`config.mk`:
```
export PLATFORM = ihp-sg13g2
export DESIGN_NAME = generation_tick_generator
export DESIGN_NICKNAME = d
export VERILOG_FILES = /design/src/rtl/generation_tick_generator.sv
export SDC_FILE = /design/constraint.sdc
export NUM_CORES = 1
export LEC_CHECK = 0
export ABC_CLOCK_PERIOD_IN_PS = 2600
export BUFFER_PORTS_ARGS = -buffer_cell sg13g2_buf_2
export CAP_MARGIN = 20
export CORE_MARGIN = 35
export CORE_UTILIZATION = 60
export CTS_CLUSTER_DIAMETER = 60
export DETAILED_ROUTE_END_ITERATION = 6
export PLACE_DENSITY = 0.86
export SYNTH_ARGS = -nofsm -noshare
export SYNTH_HDL_FRONTEND = slang
export SYNTH_SLANG_ARGS = --single-unit
```
`constraint.sdc`:
```
create_clock -name clock -period 2.6 [get_ports clock]
set_input_delay 0.13 -clock clock [delete_from_list [all_inputs] [get_ports clock]]
set_output_delay 0.13 -clock clock [all_outputs]
set_load 0.005 [all_outputs]
```
`src/rtl/generation_tick_generator.sv`:
```
// generation_tick_generator: single-clock generation-rate timer with pause, single-step and counters
module generation_tick_generator #(
  parameter int BASE_CYCLES = 6_250_000,
  parameter int RATE_COUNT = 4,
  parameter int RATE_WIDTH = 2,
  parameter int GEN_WIDTH = 16
) (
  input  logic                  clock,
  input  logic                  reset,
  input  logic [RATE_WIDTH-1:0] rate_select,
  input  logic                  pause,
  input  logic                  step,
  output logic                  tick,
  output logic [GEN_WIDTH-1:0]  generation,
  output logic [7:0]            heartbeat
);
  localparam int PW = $clog2(BASE_CYCLES);
  typedef enum logic {RUN, PAUSED} mode_t;
  mode_t                 mode;
  logic [PW-1:0]         pre_q;
  logic [RATE_COUNT-1:0] oct_q, mask;
  logic [GEN_WIDTH-1:0]  gen_q;
  logic [7:0]            hb_q;
  logic                  step_q, tick_q, tick_d, base_strobe, run_hit, step_edge;
  int                    eff_rate;
  // rate decode, strobes and next tick; the mode follows pause directly so pausing suppresses a same-cycle hit
  always_comb begin
    mode = pause ? PAUSED : RUN;
    base_strobe = pre_q == PW'(BASE_CYCLES - 1);
    eff_rate = int'(rate_select) > RATE_COUNT - 1 ? RATE_COUNT - 1 : int'(rate_select);
    mask = RATE_COUNT'((32'd1 << eff_rate) - 32'd1);
    run_hit = base_strobe & ((oct_q & mask) == mask);
    step_edge = step & ~step_q;
    tick_d = mode == PAUSED ? step_edge : run_hit;
  end
  // prescaler, octave and heartbeat counters, step history, registered tick and generation count
  always_ff @(posedge clock) begin
    if (reset) begin
      pre_q <= '0;
      oct_q <= '0;
      hb_q <= '0;
      step_q <= 1'b1;
      tick_q <= 1'b0;
      gen_q <= '0;
    end else begin
      pre_q <= base_strobe ? '0 : pre_q + PW'(1);
      oct_q <= oct_q + RATE_COUNT'(base_strobe);
      hb_q <= hb_q + 8'(base_strobe);
      step_q <= step;
      tick_q <= tick_d;
      gen_q <= gen_q + GEN_WIDTH'(tick_q);
    end
  end
  assign tick = tick_q;
  assign generation = gen_q;
  assign heartbeat = hb_q;
endmodule

```
---- Word level (Yosys, flattened, before mapping) ----
Cells that the tools add are included.
Widths: inputs -> output; s select.
word-level totals
  register bits ........................... 53
  input port bits ......................... 6
  output and inout bits ................... 25
cells by class
  $add $sub $neg .......................... 5
  equality and inequality tests ........... 2
  shifts and indexed selects .............. 1
  multiplexer cells ....................... 2
  bitwise gates (word level) .............. 4
  reductions and logical operators ........ 1
operator list
  cell                   count
  $add 23x1->23 const B  1
  $eq 23x23->1 const B   1
  $add 16x1->16          1
  $add 8x1->8            1
  $add 4x1->4            1
  $and 4x4->4            1
  $eq 4x4->1             1
  $shl 1x2->4 const A    1
  $sub 4x1->4 const B    1
  $and 1x1->1            2
  $mux 1                 2
  $reduce_or 2->1        1
  $not 1->1              1

---- Depth between registers and ports, before layout ----
Gate-level depths: netlist of run 1.
  depth after elaboration ................. 6
  gate-level depth with buffers ........... 6
  gate-level depth less buffers ........... 5

---- Least setup slack after synthesis of run 1 ----
OpenSTA, ideal clock, no wires.
  kind .................................... flip-flop to flip-flop
  start point ............................. reg pre_q[0]
  end point ............................... reg hb_q[6] (netlist: heartbeat[6])
  library setup time ...................... 0.126 ns
  arrival ................................. 1.086 ns
  required time ........................... 2.474 ns
  slack ................................... 1.388 ns
  stages on the path, launching flop included .. 7
  path buffers ............................ 1
  period minus slack after synthesis ...... 1.212 ns
  cells stage by stage .................... dfrbpq_1 -> nand3_1 -> nor2_2 -> nand4_1 -> buf_2 -> or3_1 -> a21oi_1
on the way
  longest elaborated chain between the ends .. 2
RTL lines
  element                   line  RTL
  start: declaration        20    logic [PW-1:0] pre_q;
  start signal: assignment  46    pre_q <= base_strobe ? '0 : pre_q + PW'(1);
  $eq 23x23->1              29    base_strobe = pre_q == PW'(BASE_CYCLES - 1);
  $add 8x1->8               48    hb_q <= hb_q + 8'(base_strobe);
  end signal: assignment    48
  end: declaration          23    logic [7:0] hb_q;
Every way passes these cells.
A chain may end at the register's enable or synchronous reset.

---- Worst setup path in the final report of run 1 ----
  start point ............................. reg pre_q[0]
  end point ............................... reg hb_q[7] (netlist: heartbeat[7])
The elaborated chain is that of the path after synthesis.

==> flow_summary.yaml, run 1 <==
outcome:
  outcome: "finished clean"
sta:
  skew_ns: 0.00521
  finalSetupTns_ns: 0
  post-route-period-util_pct: 68.0
  slew_headroom_pct: 84.3
  post-route-min-period_ns: 1.77
  clock.fmax_mhz: 566
  drv_fanout: 0
  slew_violations: 0
  worst_pin_slew_ns: 0.395
  hold_viol: 0
  fin_ws_ns: 0.832
  setup_viol: 0
  rsz0062_at_grt: "false"
floorplanning:
  fp.coreArea_mm2: 0.00719
  io-pin-count: 31
  die_height_um: 157
  start_util_pct: 62.6
  std_cell_rows: 22
  fp.dieArea_mm2: 0.0245
  tapCellCount: 0
  die_w_um: 157
routing:
  drt-wirelength-per-cell_um: 19.5
  drt.antenna.violating_nets: 0
  drt-total-wl_um: 6720
  drcViolationCount: 0
  num_vias: 1771
  drtIter0Drc: 135
  drt_pass1_iterations: 4
  wl_metal3_um: 2780
  metal4RoutedLength_um: 114
  wirelength_metal2_um: 3800
  viasPerCell: 5.13
synth:
  ys_types: 24
  yosys.area.top_type: "dfrbpq_1"
  synthesis.area_mm2: 0.00450
  avgSynthCellArea_um2: 18.1
  synthFlopType: "dfrbpq_1"
  yosysSeqAreaShare_pct: 56.7
  yosys_warnings: 1
  ys_seq_elements: 52
  synth_common_cells: "dfrbpq_1, nor2_1, xor2_1, nand2_1, nand3_1"
  synthDominantCellAreaShare_pct: 56.7
  yosysMostFrequentCell: "dfrbpq_1"
  synth_area_leaders: "dfrbpq_1, xor2_1, nor2_1, xnor2_1, nand3_1"
  syn_inst: 249
pwr:
  p_sw_mw: 0.187
  sw_frac_of_total_pct: 13.3
  power.density_mw_per_mm2: 266
  p_seq_share_pct: 77.0
  p_leak_nw: 141
  peakVddDrop_mv: 3.33
  p_comb_share_pct: 1.9
  clockPowerShare_pct: 21.1
  power_report.internal_total_mw: 1.22
global_route:
  grt_max_degree: 9
  grt_pass1_wl_um: 10900
  track_usage_pct: 3.86
  grt_antenna_before_repair: 0
  grt_pass1_vias: 1856
  grt.overflow.total: 0
clocking:
  post-cts-setup-buffers: 0
  htreeDepth: 3
  cts_tree: "built"
  cts_hold_buf: 0
  clock_latency_ns: 0.23
  root_buffer: "buf_4"
  clkTransAtPathRegs_ns: 0.05
  cts_made_buffers: 9
  post_cts_resized: 0
  cts_buffer_depth: 2
  numClockSinks: 52
worst_setup_path:
  setup.worst_path.start_class: "register"
  crit_required_ns: 2.71
  cpPeakStageDelay_ns: 0.38
  path_class: "register to register"
  end_kind: "register"
  cpMaxStageDelayCell: "nand4_1"
  crit_chain: "nand3_1 -> nor2_2 -> nand4_1 -> buf_1 -> buf_1 -> or3_1 -> a21oi_1"
  cp_max_fo: 8
  cp.arrival_ns: 1.88
  timing.critical_path.mode_cell: "buf_1"
placement:
  place_congestion: 0.517
  pre_cts_ws_ns: 0.844
  hpwlAfterDp_um: 5270
  port_buffers: 30
final_layout:
  drive_gt1_share_pct: 12.5
  num_antenna_cells: 0
  fillers: 326
  nNetsFinal: 349
  syn2layout_area_growth_pct: 17.8
hold_path:
  holdCritPathClass: "input port to register"
job:
  max_cap_violations: 0
[cells in the final DEF, fill, tap and decap left out]
cell	instances
nor3_2	1
buf_4	9
and2_1	1
nor3_1	2
nand4_1	12
a221oi_1	1
nand3_1	16
dfrbpq_1	52
tiehi	52
nor2_1	47
nor4_1	2
a21oi_1	10
nand3b_1	2
nor4_2	2
xnor2_1	13
or2_1	3
or3_1	8
nor2_2	1
nand2b_1	4
inv_1	13
nand2_1	17
buf_2	30
buf_1	10
xor2_1	27
o21ai_1	10
[power groups by stage]
stage	Clock (mW)	Combinational (mW)	Sequential, mW
floorplan	0	0.0186	1.10
global placement	0	0.0251	1.10
detailed placement	0	0.0256	1.10
CTS	0.310	0.0258	1.08
global route	0.339	0.0312	1.08
finish	0.297	0.0268	1.08
[worst max-delay path, delay by kind of cell, from the launching register on]
family	cells	cell delay, ns
AOI/OAI and AO/OA	1	0.07
buffers and inverters	2	0.39
DFF	1	0.22
and+or+nand+nor	4	0.97
[registers in the layout, indices dropped and copies added (netlist names)]
register	count
heartbeat	8
oct_q	3
pre_q	23
step_q	1
generation	16
tick	1
[logic make-up after synthesis]
group,Yosys count,synth area share (%)
AO/OA/AOI/OAI,21,4.36
XOR/XNOR,40,12.9
buffers and inverters,17,2.54
flip-flops,52,56.7
other,1,0.161
AND/OR/NAND/NOR,118,23.4
[metrics by stage]
stage / std cells / instance area (µm²) / util (%) / power, mW / hold slack, ns
after floorplan: 300 / 4870 / - / 1.12 / 0.239
after global placement: 332 / 5150 / 71.6 / 1.12 / 0.282
after detailed placement: 332 / 5150 / 71.6 / 1.13 / 0.297
after CTS: 345 / 5300 / 73.7 / 1.42 / 0.0669
after global routing: 345 / 5300 / 73.7 / 1.45 / 0.0562
final: 345 / 5300 / 73.7 / 1.41 / 0.0798
[worst paths after layout]
path / start / end / slack, ns / cells past startpoint
worst max register to register: pre_q[0] / heartbeat[7] / 0.83 / 7
worst min-delay path: step / step_q / 0.08 / 2
worst max-delay path: pre_q[0] / heartbeat[7] / 0.83 / 7
worst min register to register: pre_q[0] / pre_q[0] / 0.31 / 1
[layout make-up]
cell class | count | area (µm²) | area share, %
multi-input combinational | 179 | 1830 | 34.5
clock inverter | 4 | 21.8 | 0.411
sequential | 52 | 2550 | 48.1
timing repair buffer | 40 | 345 | 6.51
tie | 52 | 377 | 7.12
clock buffer | 9 | 131 | 2.47
inverter | 9 | 49.0 | 0.925
[routing by layer]
| metal | share of wire (%) | track usage (%) | up-vias |
|---|---|---|---|
| Metal4 | 1.7 | 0 | 2 |
| Metal5 | 0.19 | 0 | - |
| Metal2 | 57 | 10.1 | 751 |
| Metal3 | 41 | 5.81 | 14 |
| Metal1 | - | - | 1004 |
No activity file was read; power rests on OpenSTA's default activity.
==> run 2: changes to the inputs <==
--- a/config.mk
+++ b/config.mk
@@ -5,14 +5,14 @@
 export SDC_FILE = /design/constraint.sdc
 export NUM_CORES = 1
 export LEC_CHECK = 0
-export ABC_CLOCK_PERIOD_IN_PS = 2600
+export ABC_CLOCK_PERIOD_IN_PS = 1800
 export BUFFER_PORTS_ARGS = -buffer_cell sg13g2_buf_2
 export CAP_MARGIN = 20
 export CORE_MARGIN = 35
-export CORE_UTILIZATION = 60
+export CORE_UTILIZATION = 57
 export CTS_CLUSTER_DIAMETER = 60
 export DETAILED_ROUTE_END_ITERATION = 6
-export PLACE_DENSITY = 0.86
+export PLACE_DENSITY = 0.82
 export SYNTH_ARGS = -nofsm -noshare
 export SYNTH_HDL_FRONTEND = slang
 export SYNTH_SLANG_ARGS = --single-unit
==> constraint.sdc (replaced) <==
create_clock -name clock -period 1.8 [get_ports clock]
set_input_delay 0.09 -clock clock [delete_from_list [all_inputs] [get_ports clock]]
set_output_delay 0.09 -clock clock [all_outputs]
set_load 0.005 [all_outputs]
==> flow_summary.yaml, run 2 (synthesis results as in run 1) <==
outcome:
  outcome: "finished clean"
routing:
  wl_metal3_um: 2920
  drt-total-wl_um: 6910
  drtIter0Drc: 133
  viasPerCell: 5.19
  drcViolationCount: 0
  num_vias: 1795
  drt.antenna.violating_nets: 0
  drt-wirelength-per-cell_um: 20.0
  wirelength_metal2_um: 3910
  metal4RoutedLength_um: 79
  drt_pass1_iterations: 4
clocking:
  cts_buffer_depth: 2
  post_cts_resized: 0
  clock_latency_ns: 0.23
  root_buffer: "buf_4"
  post-cts-setup-buffers: 0
  clkTransAtPathRegs_ns: 0.05
  htreeDepth: 3
  numClockSinks: 52
  cts_made_buffers: 9
  cts_tree: "built"
  cts_hold_buf: 0
final_layout:
  drive_gt1_share_pct: 12.7
  final_cell_count_no_fill: 346
  syn2layout_area_growth_pct: 18.0
  largest_reg_flops: 23
  largest_register: "pre_q"
  design_area_mm2: 0.00531
  layout_common_cells: "dfrbpq_1, tiehi, nor2_1, buf_2, xor2_1"
  nNetsFinal: 350
  num_antenna_cells: 0
floorplanning:
  die_w_um: 159
  tapCellCount: 0
  fp.dieArea_mm2: 0.0252
  fp.coreArea_mm2: 0.00734
  std_cell_rows: 22
  die_height_um: 159
  start_util_pct: 61.2
  io-pin-count: 31
sta:
  fin_ws_ns: 0.287
  whs_ns: 0.0226
  skew_ns: 0.00608
  rsz0062_at_grt: "false"
  setup_viol: 0
  slew_violations: 0
  drv_fanout: 0
  post-route-min-period_ns: 1.51
  finalSetupTns_ns: 0
  post-route-period-util_pct: 84.1
  worst_pin_slew_ns: 0.290
  clock.fmax_mhz: 661
  slew_headroom_pct: 88.4
  hold_viol: 0
worst_setup_path:
  end_kind: "register"
  r2r_slack_ns: 0.29
  setup.worst_path.start_class: "register"
  cp_max_fo: 8
  crit_required_ns: 1.90
  cp.arrival_ns: 1.62
  path_class: "register to register"
  reg2reg_depth: 7
global_route:
  grt_antenna_before_repair: 0
  grt_pass1_vias: 1842
  grt_max_degree: 9
  grt.overflow.total: 0
  track_usage_pct: 3.77
  grt_pass1_wl_um: 11100
hold_path:
  hold_depth: 2
  holdCritPathClass: "input port to register"
placement:
  placed_area_mm2: 0.00515
  pre_cts_ws_ns: 0.304
  port_buffers: 30
  placed_cells: 333
  place_congestion: 0.515
  hpwlAfterDp_um: 5440
pwr:
  power.density_mw_per_mm2: 384
  peakVddDrop_mv: 2.39
  p_leak_nw: 146
job:
  max_cap_violations: 0
run 2: changes by cell type in the layout (fill, tap and decap cells not counted):
| cell | delta |
|---|---|
| buf_2 | +1 |
run 2: stage by stage:
stage               utilization, %  power, mW
floorplan                        -       1.61
global placement              70.2       1.62
detailed placement            70.2       1.63
CTS                           72.3       2.05
global route                  72.3       2.10
finish                        72.3       2.04
run 2: final cells by class:
cell class | count | area [µm²]
tie cells | 52 | 377
flip-flops and latches | 52 | 2550
clock buffers | 9 | 131
inverters | 9 | 49.0
clock inverters | 4 | 21.8
multi-input cells | 179 | 1830
fillers | 351 | 2040
repair buffers | 41 | 354
run 2: critical path: stages, from the launching register on:
cell	delay, ns
dfrbpq_1	0.23
nand4_1	0.26
nor3_2	0.17
nand4_1	0.18
buf_2	0.16
buf_1	0.15
or3_1	0.17
a21oi_1	0.07
run 2: path summary, 6_finish.rpt:
path                                from           end
worst min register to register  pre_q[0]      pre_q[0]
worst min-delay path               reset  heartbeat[3]
worst max register to register  pre_q[9]  heartbeat[7]
worst max-delay path            pre_q[9]  heartbeat[7]
run 2: where the power goes:
group | switching [mW] | internal, mW
clock | 0.240 | 0.191
sequential | 0.00355 | 1.56
combinational | 0.0279 | 0.0104
total | 0.271 | 1.76
run 2: metal layers:
metal	part of all wire (%)	vias to the layer above	track usage, %
Metal5	0	-	0
Metal3	42	10	5.98
Metal1	-	1014	-
Metal4	1.1	0	0.136
Metal2	57	771	9.30
==> run 3: changes to the inputs <==
--- a/config.mk
+++ b/config.mk
@@ -5,7 +5,7 @@
 export SDC_FILE = /design/constraint.sdc
 export NUM_CORES = 1
 export LEC_CHECK = 0
-export ABC_CLOCK_PERIOD_IN_PS = 1800
+export ABC_CLOCK_PERIOD_IN_PS = 1540
 export BUFFER_PORTS_ARGS = -buffer_cell sg13g2_buf_2
 export CAP_MARGIN = 20
 export CORE_MARGIN = 35
==> constraint.sdc (replaced) <==
create_clock -name clock -period 1.54 [get_ports clock]
set_input_delay 0.077 -clock clock [delete_from_list [all_inputs] [get_ports clock]]
set_output_delay 0.077 -clock clock [all_outputs]
set_load 0.005 [all_outputs]
==> flow_summary.yaml, run 3 (synthesis results as in run 1) <==
floorplanning:
  start_util_pct: 61.2
  tapCellCount: 0
  io-pin-count: 31
  std_cell_rows: 22
  fp.coreArea_mm2: 0.00734
  die_w_um: 159
  die_height_um: 159
  fp.dieArea_mm2: 0.0252
pwr:
  power.density_mw_per_mm2: 447
  p_leak_nw: 150
  peakVddDrop_mv: 3.53
sta:
  skew_ns: 0.00542
  worst_pin_slew_ns: 0.304
  rsz0062_at_grt: "false"
  whs_ns: 0.0217
  post-route-min-period_ns: 1.41
  slew_headroom_pct: 87.9
  slew_violations: 0
  finalSetupTns_ns: 0
  hold_viol: 0
  clock.fmax_mhz: 709
  drv_fanout: 0
  post-route-period-util_pct: 91.6
  setup_viol: 0
clocking:
  cts_made_buffers: 9
  cts_buffer_depth: 2
  cts_tree: "built"
  root_buffer: "buf_4"
  numClockSinks: 52
  htreeDepth: 3
  clock_latency_ns: 0.23
  clkTransAtPathRegs_ns: 0.05
  post-cts-setup-buffers: 0
final_layout:
  largest_register: "pre_q"
  layout_common_cells: "dfrbpq_1, tiehi, nor2_1, buf_2, xor2_1"
  final_util_pct: 72.6
  syn2layout_area_growth_pct: 18.6
  largest_reg_flops: 23
  fillers: 334
  nNetsFinal: 352
  design_area_mm2: 0.00533
  num_antenna_cells: 0
  drive_gt1_share_pct: 12.9
worst_setup_path:
  cpMaxStageDelayCell: "dfrbpq_1"
  crit_required_ns: 1.65
  end_kind: "register"
  cpPeakStageDelay_ns: 0.23
  crit_chain: "nand4_1 -> nor3_2 -> nand4_1 -> buf_1 -> buf_1 -> or3_1 -> a21oi_1"
  cp_max_fo: 8
  cp.arrival_ns: 1.52
  path_class: "register to register"
  setup.worst_path.start_class: "register"
global_route:
  grt_pass1_wl_um: 11100
  track_usage_pct: 3.75
  grt.overflow.total: 0
  grt_antenna_before_repair: 0
  grt_pass1_vias: 1827
  grt_max_degree: 9
routing:
  drcViolationCount: 0
  viasPerCell: 5.10
  num_vias: 1776
  drt-wirelength-per-cell_um: 19.9
  drtIter0Drc: 68
  drt_pass1_iterations: 4
  drt-total-wl_um: 6930
  drt.antenna.violating_nets: 0
outcome:
  outcome: "finished clean"
placement:
  hpwlAfterDp_um: 5450
  place_congestion: 0.515
  placed_area_mm2: 0.00516
  port_buffers: 30
hold_path:
  holdCritPathClass: "input port to register"
job:
  max_cap_violations: 0
==> run 3: final timing paths <==
path         depth (start not counted)  slack (ns)      from            to
max reg2reg                          7        0.13  pre_q[9]  heartbeat[1]
max                                  7        0.13  pre_q[9]  heartbeat[1]
min                                  2        0.02      step        step_q
min reg2reg                          1        0.31  pre_q[0]      pre_q[0]
==> run 3: repair_timing <==
action / CTS / global route
endpoints found under the hold margin: 1 / 0
gates resized for setup: 0 / 0
hold buffers: 1 / 0
==> run 3: critical path: cells and delay by family (launching register included) <==
| kind | cells | cell delay, ns |
|---|---|---|
| buffers and inverters | 2 | 0.32 |
| flip-flops | 1 | 0.23 |
| AND/OR/NAND/NOR | 4 | 0.69 |
| AO/OA/AOI/OAI | 1 | 0.07 |
==> run 3: stage by stage <==
step / instances / total power [mW] / setup slack (ns)
2_1_floorplan: 300 / 1.89 / 0.328
4_1_cts: 348 / 2.39 / 0.127
6_report: 348 / 2.38 / 0.129
3_3_place_gp: 334 / 1.90 / 0.215
3_5_place_dp: 334 / 1.90 / 0.152
5_1_grt: 348 / 2.44 / 0.00840
==> run 3: cell type report <==
cell class | count | area [µm²] | area share [%]
clock buffers | 9 | 131 | 2.45
repair buffers | 43 | 379 | 7.11
inverters | 9 | 49.0 | 0.919
tie cells | 52 | 377 | 7.08
multi-input cells | 179 | 1830 | 34.3
flip-flops and latches | 52 | 2550 | 47.8
clock inverters | 4 | 21.8 | 0.408
==> run 3: routing by layer <==
metal	wire length [µm]	vias to the layer above	track usage, %
Metal3	3010	8	5.94
Metal5	0	-	0
Metal2	3850	755	9.42
Metal4	74	0	0
Metal1	-	1013	-
==> run 3: power breakdown <==
part / switching [mW] / total [mW] / internal, mW
clock: 0.283 / 0.506 / 0.223
combinational: 0.0320 / 0.0457 / 0.0137
sequential: 0.00461 / 1.83 / 1.83
